### src/rtl/stopwatch_pkg.sv
// Shared definitions for the stopwatch control slice: state encoding and
// the default timing / lap-memory sizing.
package stopwatch_pkg;

    // Sequencer states, encoded as they appear on the state output
    typedef enum logic [1:0] {
        ST_IDLE   = 2'b00,
        ST_RUN    = 2'b01,
        ST_STOP   = 2'b10,
        ST_RECALL = 2'b11
    } state_t;

    // 100 ms count tick at a 50 MHz system clock
    localparam int DEF_TICK_DIV = 5000000;

    // Number of lap slots in the external lap memory
    localparam int DEF_LAPS = 4;

endpackage

### src/rtl/tick_gen.sv
// Prescaler that turns the system clock into a one-cycle count tick.
// The count freezes while disabled so a stopped watch resumes mid-period.
module tick_gen #(
    parameter int TICK_DIV = 4
) (
    input  logic clk,
    input  logic key0,
    input  logic en,
    input  logic clr,
    output logic tick
);

    localparam int            CW   = (TICK_DIV > 1) ? $clog2(TICK_DIV) : 1;
    localparam logic [CW-1:0] LAST = CW'(TICK_DIV - 1);
    localparam logic [CW-1:0] ONE  = CW'(1);

    logic [CW-1:0] presc;

    // Advance the prescaler while enabled, pulse tick on wrap, hold otherwise
    always_ff @(posedge clk or negedge key0) begin
        if (!key0) begin
            presc <= '0;
            tick  <= 1'b0;
        end else if (clr) begin
            presc <= '0;
            tick  <= 1'b0;
        end else if (en) begin
            if (presc == LAST) begin
                presc <= '0;
                tick  <= 1'b1;
            end else begin
                presc <= presc + ONE;
                tick  <= 1'b0;
            end
        end else begin
            tick <= 1'b0;
        end
    end

endmodule

### src/rtl/stopwatch_ctrl.sv
// Stopwatch / lap-timer control sequencer. Turns edge-detected button
// pulses into run state, count ticks, counter clears, lap writes and lap
// recall addressing for the external datapath.
module stopwatch_ctrl
    import stopwatch_pkg::*;
#(
    parameter int TICK_DIV = DEF_TICK_DIV,
    parameter int LAPS     = DEF_LAPS,
    parameter int LAP_W    = 2
) (
    input  logic             clk,
    input  logic             key0,
    input  logic             ss_push,
    input  logic             lap_push,
    input  logic             recall_push,
    input  logic             clr_push,
    output logic             run,
    output logic             tick,
    output logic             time_clr,
    output logic             lap_we,
    output logic [LAP_W-1:0] lap_waddr,
    output logic             lap_full,
    output logic             show_lap,
    output logic [LAP_W-1:0] lap_raddr,
    output logic [1:0]       state
);

    localparam logic [LAP_W:0]   LAP_MAX   = (LAP_W + 1)'(LAPS);
    localparam logic [LAP_W:0]   CNT_ONE   = (LAP_W + 1)'(1);
    localparam logic [LAP_W-1:0] RADDR_ONE = LAP_W'(1);

    state_t         st;
    state_t         ret_st;
    logic [LAP_W:0] lap_cnt;
    logic           gen_en;
    logic           gen_clr;
    logic           lap_ok;
    logic           last_lap;

    // The prescaler only advances on RUN cycles that are not being stopped,
    // so the edge that takes the stop pulse leaves its value untouched.
    assign gen_en   = (st == ST_RUN) && !ss_push;
    assign gen_clr  = clr_push && ((st == ST_STOP) || (st == ST_RECALL));
    assign lap_ok   = lap_push && (lap_cnt < LAP_MAX);
    assign last_lap = ({1'b0, lap_raddr} == (lap_cnt - CNT_ONE));
    assign state    = st;

    tick_gen #(
        .TICK_DIV(TICK_DIV)
    ) u_tick_gen (
        .clk (clk),
        .key0(key0),
        .en  (gen_en),
        .clr (gen_clr),
        .tick(tick)
    );

    // Sequencer state, lap bookkeeping and all registered control strobes
    always_ff @(posedge clk or negedge key0) begin
        if (!key0) begin
            st        <= ST_IDLE;
            ret_st    <= ST_IDLE;
            lap_cnt   <= '0;
            run       <= 1'b0;
            time_clr  <= 1'b0;
            lap_we    <= 1'b0;
            lap_waddr <= '0;
            lap_full  <= 1'b0;
            show_lap  <= 1'b0;
            lap_raddr <= '0;
        end else begin
            time_clr <= 1'b0;
            lap_we   <= 1'b0;
            if (gen_clr) begin
                st        <= ST_IDLE;
                run       <= 1'b0;
                time_clr  <= 1'b1;
                lap_cnt   <= '0;
                lap_full  <= 1'b0;
                show_lap  <= 1'b0;
                lap_raddr <= '0;
            end else begin
                unique case (st)
                    ST_IDLE: begin
                        if (ss_push) begin
                            st  <= ST_RUN;
                            run <= 1'b1;
                        end else if (recall_push && (lap_cnt != '0)) begin
                            st        <= ST_RECALL;
                            ret_st    <= ST_IDLE;
                            show_lap  <= 1'b1;
                            lap_raddr <= '0;
                        end
                    end
                    ST_RUN: begin
                        if (lap_ok) begin
                            lap_we    <= 1'b1;
                            lap_waddr <= lap_cnt[LAP_W-1:0];
                            lap_cnt   <= lap_cnt + CNT_ONE;
                            lap_full  <= ((lap_cnt + CNT_ONE) == LAP_MAX);
                        end
                        if (ss_push) begin
                            st  <= ST_STOP;
                            run <= 1'b0;
                        end
                    end
                    ST_STOP: begin
                        if (ss_push) begin
                            st  <= ST_RUN;
                            run <= 1'b1;
                        end else if (recall_push && (lap_cnt != '0)) begin
                            st        <= ST_RECALL;
                            ret_st    <= ST_STOP;
                            show_lap  <= 1'b1;
                            lap_raddr <= '0;
                        end
                    end
                    ST_RECALL: begin
                        if (recall_push) begin
                            if (last_lap) begin
                                st        <= ret_st;
                                show_lap  <= 1'b0;
                                lap_raddr <= '0;
                            end else begin
                                lap_raddr <= lap_raddr + RADDR_ONE;
                            end
                        end
                    end
                    default: begin
                        st  <= ST_IDLE;
                        run <= 1'b0;
                    end
                endcase
            end
        end
    end

endmodule
### config.mk
export PLATFORM = ihp-sg13g2
export DESIGN_NAME = stopwatch_ctrl
export DESIGN_NICKNAME = d
export VERILOG_FILES = /design/src/rtl/stopwatch_pkg.sv /design/src/rtl/tick_gen.sv /design/src/rtl/stopwatch_ctrl.sv
export SDC_FILE = /design/constraint.sdc
export NUM_CORES = 1
export LEC_CHECK = 0
export ABC_AREA = 1
export ABC_CLOCK_PERIOD_IN_PS = 1900
export BUFFER_PORTS_ARGS = -buffer_cell sg13g2_buf_2
export CORE_ASPECT_RATIO = 1.5
export CORE_UTILIZATION = 58
export CTS_CLUSTER_SIZE = 8
export DETAILED_ROUTE_END_ITERATION = 6
export PLACE_DENSITY = 0.86
export SETUP_SLACK_MARGIN = 0.5
export SLEW_MARGIN = 10
export SYNTH_ARGS = -nofsm -noshare
export SYNTH_HDL_FRONTEND = slang
export SYNTH_SLANG_ARGS = --single-unit
### constraint.sdc
create_clock -name clk -period 1.9 [get_ports clk]
set_input_delay 0.095 -clock clk [delete_from_list [all_inputs] [get_ports clk]]
set_output_delay 0.095 -clock clk [all_outputs]
set_load 0.03 [all_outputs]
==> results.yml, run 1 <==
timing:
  hold_viol: 0
  worst_slew_pin_slew_ns: 0.224
  worst_clock_skew_ns: 0.00397
  setup_tns_ns: 0
  post-route-min-period_ns: 1.33
  rsz0062_at_grt: "true"
  relSlewSlack_pct: 91.0
  postLayoutSetupSlackWorst_ns: 0.567
  drv_slew: 0
  holdWs_ns: 0.0546
  drv_fanout: 0
  setup_viol: 0
  clock.fmax_mhz: 750
  min_period_over_period_pct: 70.2
grt:
  grt_pass1_wl_mm: 9.59
  grt_pass1_vias: 1599
  grt_use_total_pct: 6.90
  overflow: 0
  antenna_found_initial: 0
  grt_start_max_net_pins: 9
cts:
  clk_path_buf_depth: 2
  clock_latency_ns: 0.22
  cts_inserted_buffers: 9
  path_clk_slew_ns: 0.04
  cts_tree: "done"
  root_buffer: "buf_4"
  htreeDepth: 3
  clkSinkCount: 39
die:
  nWellTaps: 0
  core_area_sq_um: 5700
  rows: 24
  fp.dieArea_sq_um: 12800
  fp.dieH_um: 130
  start_util_pct: 61.5
  die_w_um: 98.5
  io_pins: 18
setup_path:
  path_class: "reg -> reg"
  worstPathRequired_ns: 2.00
  worstPathMaxFanout: 6
  worstPathArrival_ns: 1.43
  critPathLaunchType: "flop"
  crit_path_end_kind: "flop"
logic_synthesis:
  syn_avg_cell_area_sq_um: 15.1
  yosysSeqAreaShare_pct: 54.4
  synth_area_leaders: "dfrbpq_1 (54%), nand2_1 (7.0%), nor2_1 (6.4%), nor3_1 (5.7%), inv_1 (5.4%)"
  post-synth-top-area-fraction_pct: 54.4
  syn_area_sq_um: 3510
  synthFlopType: "dfrbpq_1"
  synth.distinct_cells: 24
  synth.most_common_cell: "dfrbpq_1"
  syn-num-nets: 238
  yosys_warnings: 1
  synth-seq-cells: 39
  synthTopCellsByCount: "dfrbpq_1 (39), inv_1 (35), nand2_1 (34)"
  syn_inst: 232
  yosys.area.top_type: "dfrbpq_1"
final_layout:
  final_layout_size_suffix_gt1_share_pct: 18.4
  fin_cells: 283
  finalInstanceArea_sq_um: 4040
  antenna_cells: 0
  area_growth_pct: 15.0
  nets: 290
  fin_util_pct: 70.8
power:
  total_power_mw: 2.33
  p_per_area_nw_per_um2: 577
  vdd_drop_max_v: 0.00656
  p_leak_nw: 124
detailed_routing:
  routed_via_density: 6.14
  routed_wl_mm: 6.12
  drc: 0
  ant_nets: 0
  dr.first_iter.drc_count: 169
  vias: 1737
  first_pass_iters: 4
  wire_per_inst_um: 21.6
placement:
  gp_congestion: 0.500
  place_area_sq_um: 3720
  dp.cells: 257
  dp_hpwl_mm: 4.44
  post-place-ws_ns: 0.372
  portBuffers: 17
worst_hold_path:
  hold_path.class: "in -> async"
run:
  drv_cap: 0
status:
  outcome: "completed"
-- critical path: stages, from the launching register on --
cell and delay, ns:
dfrbpq_2 0.19, nand2_2 0.06, nor2b_2 0.07, nand3_1 0.12, nor3_2 0.12, nand4_1 0.16, nor3_2 0.18, nand3_1 0.16
nand2_1 0.06, nand2_1 0.05, o21ai_1 0.04
-- final timing paths --
path,from,end,slack [ns],depth (start not counted)
min in group clk,ss_push,run$_DFFE_PN0P_,0.10,3
max,u_tick_gen.presc[1]$_DFFE_PN0P_,u_tick_gen.presc[20]$_DFFE_PN0P_,0.57,10
min reg2reg,lap_waddr[1]$_DFFE_PN0P_,lap_waddr[1]$_DFFE_PN0P_,0.30,2
min,key0,run$_DFFE_PN0P_,0.05,1
max reg2reg,u_tick_gen.presc[1]$_DFFE_PN0P_,u_tick_gen.presc[20]$_DFFE_PN0P_,0.57,10
max in group asynchronous,key0,u_tick_gen.presc[6]$_DFFE_PN0P_,1.31,3
-- where the power goes --
part           switching, mW  internal (mW)
Clock                  0.174          0.175
Sequential            0.0704           1.32
Combinational          0.374          0.219
-- metal layers --
layer,routed length [um],up-vias,global-route usage [%]
Metal3,2200,83,9.24
Metal2,3420,765,18.9
Metal4,496,0,0.513
Metal5,0,-,0
Metal1,-,889,-
-- cell families (layout without fill, tap and decap cells) --
logic type | count (synthesis) | in the layout | share of synthesized area [%]
simple gates | 124 | 124 | 30.0
flops | 39 | 39 | 54.4
xor+xnor | 3 | 3 | 1.24
mux | 2 | 2 | 1.03
buf+inv | 36 | 87 | 5.64
compound gates | 28 | 28 | 7.60
-- timing repair --
action,in CTS,in global routing
setup endpoints to repair,10,17
resized for setup,6,13
pin swaps,6,11
hold buffers,0,0
setup buffers,7,9
-- cell type report --
type	count	area, sq um
sequential	39	1920
clock buffer	9	131
fill	272	1670
clock inverter	1	5.44
timing repair buffer	42	339
multi-input combinational	157	1440
inverter	35	194
-- layout by cell type, fill, tap and decap left out, types with 2 or more instances in the layout --
| cell type | netlist | final |
|---|---|---|
| a21o_1 | 2 | 2 |
| a21oi_1 | 12 | 11 |
| and2_1 | 4 | 3 |
| and3_1 | 2 | 2 |
| buf_1 | 1 | 23 |
| buf_2 | 0 | 19 |
| buf_4 | 0 | 9 |
| dfrbpq_1 | 39 | 32 |
| dfrbpq_2 | 0 | 7 |
| inv_1 | 35 | 34 |
| inv_2 | 0 | 2 |
| mux2_1 | 2 | 2 |
| nand2_1 | 34 | 32 |
| nand2_2 | 1 | 3 |
| nand2b_1 | 3 | 3 |
| nand3_1 | 11 | 11 |
| nand4_1 | 4 | 4 |
| nor2_1 | 31 | 29 |
| nor2_2 | 1 | 3 |
| nor2b_1 | 3 | 3 |
| nor2b_2 | 2 | 2 |
| nor3_1 | 22 | 19 |
| nor3_2 | 2 | 5 |
| nor4_1 | 4 | 4 |
| o21ai_1 | 13 | 13 |
| xnor2_1 | 2 | 2 |
-- state kept, by name, summed over array words and instances, names as in the netlist --
signal	cells
u_tick_gen.presc	23
lap_cnt	3
lap_raddr	2
lap_waddr	2
state	2
lap_full	1
lap_we	1
ret_st	1
run	1
show_lap	1
time_clr	1
u_tick_gen.tick	1
Note: power is estimated with default switching activity, not from simulation.
==> run 2: changes to the inputs <==
Settings changed: ABC_CLOCK_PERIOD_IN_PS 1900 to 1400.
Clock period 1.9 ns to 1.4 ns, I/O delays scaled along.
==> results.yml, run 2 (same netlist as run 1, synthesis figures left out) <==
setup_path:
  r2r_cells: 11
  r2r-end: "u_tick_gen.presc[20]$_DFFE_PN0P_"
  critPathLaunchType: "flop"
  worstPathRequired_ns: 1.50
  worstPathArrival_ns: 1.67
  worstPathMaxFanout: 3
  path_class: "reg -> reg"
  crit_path_end_kind: "flop"
  reg2reg_slack_ns: -0.18
  r2r_start: "u_tick_gen.presc[1]$_DFFE_PN0P_"
  crit_path_end: "u_tick_gen.presc[20]$_DFFE_PN0P_"
  cp-startpoint: "u_tick_gen.presc[1]$_DFFE_PN0P_"
cts:
  clk_path_buf_depth: 2
  path_clk_slew_ns: 0.05
  cts_inserted_buffers: 9
  root_buffer: "buf_4"
  clock_latency_ns: 0.24
  htreeDepth: 3
  cts_hold_buffers: 0
  cts_tree: "done"
  clkSinkCount: 39
power:
  swShare_pct: 32.0
  p_leak_nw: 93.5
  p_int_mw: 2.76
  p_per_area_nw_per_um2: 814
  seqPwrFrac_pct: 47.1
  combPwrFrac_pct: 38.5
  clkPwrFrac_pct: 14.4
  vdd_drop_max_v: 0.00628
  netSwitchingPower_mw: 1.30
  total_power_mw: 4.06
grt:
  overflow: 0
  grt_pass1_wl_mm: 12.5
  grt_pass1_vias: 1923
  antenna_found_initial: 0
  grt_use_total_pct: 9.09
  grt_start_max_net_pins: 9
die:
  fp.dieH_um: 130
  die_w_um: 98.5
  rows: 24
  start_util_pct: 61.5
  io_pins: 18
  fp.dieArea_sq_um: 12800
  nWellTaps: 0
  core_area_sq_um: 5700
timing:
  hold_viol: 0
  worst_clock_skew_ns: 0.0139
  post-route-min-period_ns: 1.58
  worst_slew_pin_slew_ns: 0.265
  clock.fmax_mhz: 634
  setup_viol: 11
  drv_fanout: 0
  relSlewSlack_pct: 89.4
  rsz0062_at_grt: "true"
  postLayoutSetupSlackWorst_ns: -0.178
  drv_slew: 0
  min_period_over_period_pct: 113
detailed_routing:
  metal3_wirelength_mm: 3.74
  routed_via_density: 7.01
  ant_nets: 0
  wl_metal2_mm: 5.50
  wire_per_inst_um: 33.0
  route.metal4.wl_mm: 2.16
  highest_layer: "Metal5"
  dr.first_iter.drc_count: 320
  drc: 0
  first_pass_iters: 5
  vias: 2432
  routed_wl_mm: 11.4
final_layout:
  seqCellArea_sq_um: 1930
  regMostFlops: "u_tick_gen.presc"
  top_regs: "u_tick_gen.presc x23, lap_cnt x3"
  fin_cells: 347
  largest_reg_flops: 23
  final_cell_mix: "buf_1 (61), buf_2 (35), dfrbpq_1 (28)"
  final_layout_size_suffix_gt1_share_pct: 41.5
  final_common_cell: "buf_1"
  fillCellCount: 157
  area_growth_pct: 41.9
  multiInputGateArea_sq_um: 1670
  antenna_cells: 0
  nets: 348
placement:
  portBuffers: 17
  gp_congestion: 0.475
  dp.cells: 263
  dp_hpwl_mm: 4.56
run:
  drv_cap: 0
status:
  outcome: "finished, violations left"
  violations: "negative setup slack"
worst_hold_path:
  hold_path.class: "in -> async"
==> run 2: power groups by stage <==
| stage | Combinational (mW) | Clock (mW) | Sequential, mW |
|---|---|---|---|
| after CTS | 1.11 | 0.547 | 1.87 |
| after global routing | 1.63 | 0.623 | 1.92 |
| after detailed placement | 0.818 | 0 | 1.90 |
| after global placement | 0.791 | 0 | 1.89 |
| final | 1.56 | 0.584 | 1.91 |
| after floorplan | 0.453 | 0 | 1.99 |
==> run 2: how the worst min path moves through the flow <==
stage	start	cells after the start	end	slack [ns]
4_1_cts	key0	1	lap_cnt[2]$_DFFE_PN0P_	0.06
3_5_place_dp	lap_waddr[1]$_DFFE_PN0P_	2	lap_waddr[1]$_DFFE_PN0P_	0.28
2_1_floorplan	key0	0	lap_cnt[0]$_DFFE_PN0P_	0.17
5_1_grt	key0	1	lap_cnt[1]$_DFFE_PN0P_	0.03
6_report	key0	1	lap_cnt[1]$_DFFE_PN0P_	0.07
3_3_place_gp	lap_waddr[1]$_DFFE_PN0P_	2	lap_waddr[1]$_DFFE_PN0P_	0.28
==> run 2: critical path, stage by stage (launching register included) <==
cell and delay [ns]:
dfrbpq_2 0.21, nand2_2 0.08, nor2b_2 0.06, nand3_1 0.12, nor3_2 0.13, nand4_1 0.24
nor3_2 0.19, buf_2 0.13, nand3_1 0.12, nand2_1 0.06, nand2_1 0.05, o21ai_1 0.05
==> run 2: metrics by stage <==
step                worst slack (ns)  hold slack [ns]  setup TNS (ns)  util, %  cell area (sq um)
floorplan                     0.0730            0.167               0        -               3580
global placement               0.153            0.279               0     67.2               3840
detailed placement            0.0968            0.281               0     67.2               3840
CTS                            0.112           0.0618               0     78.4               4470
global route                  -0.256           0.0348           -1.66     87.3               4980
finish                        -0.178           0.0666          -0.911     87.3               4980
==> run 2: routing by layer <==
layer | vias up | global-route usage [%]
Metal5 | - | 0
Metal4 | 6 | 1.03
Metal3 | 269 | 10.4
Metal2 | 1137 | 26.8
Metal1 | 1020 | -
==> run 2: final cells by class <==
cell class,count,share of cell area (%)
Multi-Input combinational cell,157,33.6
Clock buffer,15,3.50
Sequential cell,39,38.8
Clock inverter,1,0.109
Timing Repair Buffer,100,19.1
Inverter,35,4.92
==> run 2: timing repair <==
item,4_1_cts,5_1_grt
setup buffers,40,28
endpoints found under the setup margin,35,38
resized for setup,44,60
pin swaps,17,25
==> run 3: changes to the inputs <==
Settings changed: CORE_UTILIZATION 58 to 50, PLACE_DENSITY 0.86 to 0.75, SYNTH_HIERARCHICAL from default to 1.
==> results.yml, run 3 <==
grt:
  grt_use_total_pct: 7.80
  antenna_found_initial: 0
  overflow: 0
  grt_start_max_net_pins: 9
  grt_pass1_wl_mm: 12.6
  grt_pass1_vias: 1987
final_layout:
  nets: 379
  largest_reg_flops: 23
  final_layout_size_suffix_gt1_share_pct: 39.6
  finalInstanceArea_sq_um: 5370
  area_growth_pct: 42.3
  fin_util_pct: 74.6
  regMostFlops: "u_tick_gen/presc"
  top_regs: "u_tick_gen/presc x23, lap_cnt x3"
  fillCellCount: 292
  final_common_cell: "buf_1"
  antenna_cells: 0
  final_cell_mix: "buf_1 (58), inv_1 (34), nand2_1 (33)"
detailed_routing:
  dr.first_iter.drc_count: 319
  wire_per_inst_um: 25.2
  ant_nets: 0
  first_pass_iters: 4
  routed_wl_mm: 9.49
  routed_via_density: 6.32
  drc: 0
  vias: 2375
logic_synthesis:
  syn_area_sq_um: 3780
  synth.distinct_cells: 26
  post-synth-top-area-fraction_pct: 50.6
  synthTopCellsByCount: "nand2_1 (48), inv_1 (42), dfrbpq_1 (39)"
  synthFlopType: "dfrbpq_1"
  yosysSeqAreaShare_pct: 50.6
  synth_area_leaders: "dfrbpq_1 (51%), nand2_1 (9.2%), inv_1 (6.1%), nor2_1 (4.8%), nand3_1 (4.3%)"
  syn_avg_cell_area_sq_um: 14.3
  synth-seq-cells: 39
  yosys.area.top_type: "dfrbpq_1"
  syn_inst: 264
  synth.most_common_cell: "nand2_1"
  yosys_warnings: 4
  syn-num-nets: 270
placement:
  dp_hpwl_mm: 4.76
  portBuffers: 17
  gp_congestion: 0.494
  place_area_sq_um: 4040
timing:
  rsz0062_at_grt: "true"
  worst_clock_skew_ns: 0.00462
  drv_fanout: 0
  setup_viol: 4
  min_period_over_period_pct: 102
  relSlewSlack_pct: 89.6
  hold_viol: 0
  drv_slew: 0
  worst_slew_pin_slew_ns: 0.261
  postLayoutSetupSlackWorst_ns: -0.0282
  post-route-min-period_ns: 1.43
  clock.fmax_mhz: 700
die:
  die_w_um: 106
  start_util_pct: 52.4
  io_pins: 18
  rows: 27
  fp.dieArea_sq_um: 15000
  fp.dieH_um: 141
  core_area_sq_um: 7200
  nWellTaps: 0
power:
  vdd_drop_max_v: 0.0110
  p_per_area_nw_per_um2: 739
  netSwitchingPower_mw: 1.19
  combPwrFrac_pct: 38.0
  p_leak_nw: 163
  swShare_pct: 29.9
  clkPwrFrac_pct: 13.6
  p_int_mw: 2.79
  seqPwrFrac_pct: 48.4
setup_path:
  worstPathArrival_ns: 1.54
  cp-startpoint: "u_tick_gen/presc[0]$_DFFE_PN0P_"
  crit_path_end_kind: "flop"
  r2r_start: "u_tick_gen/presc[0]$_DFFE_PN0P_"
  critPathLaunchType: "flop"
  worstPathRequired_ns: 1.51
  worstPathMaxFanout: 6
  path_class: "reg -> reg"
cts:
  path_clk_slew_ns: 0.04
  clkSinkCount: 39
  clk_path_buf_depth: 2
  root_buffer: "buf_4"
  htreeDepth: 3
  cts_tree: "done"
  cts_hold_buffers: 0
  clock_latency_ns: 0.23
  cts_inserted_buffers: 9
status:
  violations: "negative setup slack"
  outcome: "finished, violations left"
run:
  drv_cap: 0
worst_hold_path:
  hold_path.class: "in -> reg"
  min-delay-start: "ss_push"
==> run 3: cell count changes in the layout (fill, tap and decap cells not counted), moves of 4 or more <==
| cell | change |
|---|---|
| inv_1 | +16 |
| nor2_1 | -7 |
| nand3_1 | +7 |
| buf_16 | +5 |
| buf_2 | -4 |
| nor2_2 | +4 |
| nand2_2 | +5 |
| dfrbpq_2 | +5 |
| nand2_1 | +14 |
| inv_2 | -7 |
| dfrbpq_1 | -5 |
==> run 3: critical path, cell delays in order (launching register included) <==
cell      delay [ns]
dfrbpq_2        0.21
nand2_2         0.06
inv_4           0.04
nand4_1         0.19
nor3_2          0.12
nand4_1         0.11
buf_2           0.12
nor3_2          0.12
buf_2           0.14
nand3_1         0.08
nand2_1         0.05
nor2b_1         0.08
==> run 3: layout make-up <==
class                      instances  area, sq um  share of cell area, %
clock inverter                     1         5.44                  0.101
clock buffer                      13          160                   2.97
multi-input combinational        177         1840                   34.2
sequential                        39         1940                   36.1
inverter                          45          292                   5.44
timing repair buffer             101         1140                   21.2
==> run 3: through the flow <==
step / setup slack [ns] / total power [mW] / hold WS, ns / TNS (ns) / std cells
6_report: -0.0282 / 3.97 / 0.0712 / -0.0713 / 376
5_1_grt: -0.142 / 4.14 / 0.0844 / -0.868 / 376
4_1_cts: -0.0118 / 3.62 / 0.0434 / -0.0195 / 351
3_5_place_dp: -0.115 / 2.74 / 0.287 / -0.522 / 291
3_3_place_gp: -0.0520 / 2.72 / 0.278 / -0.117 / 291
2_1_floorplan: 0.0162 / 2.51 / 0.167 / 0 / 264
==> run 3: logic make-up after synthesis <==
family                 after synthesis  share of synthesized area (%)
XOR/XNOR                             5                           1.92
AND/OR/NAND/NOR                    141                           32.0
buffers and inverters               48                           7.40
flip-flops                          39                           50.6
AO/OA/AOI/OAI                       31                           8.07
==> run 3: power groups by stage <==
stage	Sequential, mW	Clock [mW]	Combinational, mW
2_1_floorplan	2.01	0	0.496
3_3_place_gp	1.93	0	0.795
3_5_place_dp	1.93	0	0.802
4_1_cts	1.91	0.540	1.17
5_1_grt	1.94	0.592	1.61
6_report	1.92	0.539	1.51
==> run 3: final timing paths <==
path	to	slack, ns	cells after the start
max	u_tick_gen/presc[22]$_DFFE_PN0P_	-0.03	11
min	run$_DFFE_PN0P_	0.07	3
max reg2reg	u_tick_gen/presc[22]$_DFFE_PN0P_	-0.03	11
min reg2reg	show_lap$_DFFE_PN0P_	0.30	2
max in group asynchronous	u_tick_gen/presc[4]$_DFFE_PN0P_	0.90	3
min in group asynchronous	lap_raddr[0]$_DFFE_PN0P_	0.09	1
==> run 3: timing repair <==
item                                    4_1_cts  5_1_grt
resized for setup                            72       40
pin swaps                                    37       26
endpoints found under the setup margin       34       38
setup buffers                                46       25
==> run 3: routing by layer <==
| layer | up-vias | GRT usage, % | routed length (um) |
|---|---|---|---|
| Metal1 | 1114 | - | - |
| Metal2 | 1082 | 22.6 | 5120 |
| Metal3 | 179 | 9.63 | 3230 |
| Metal4 | 0 | 0.543 | 1140 |
| Metal5 | - | 0 | 0 |
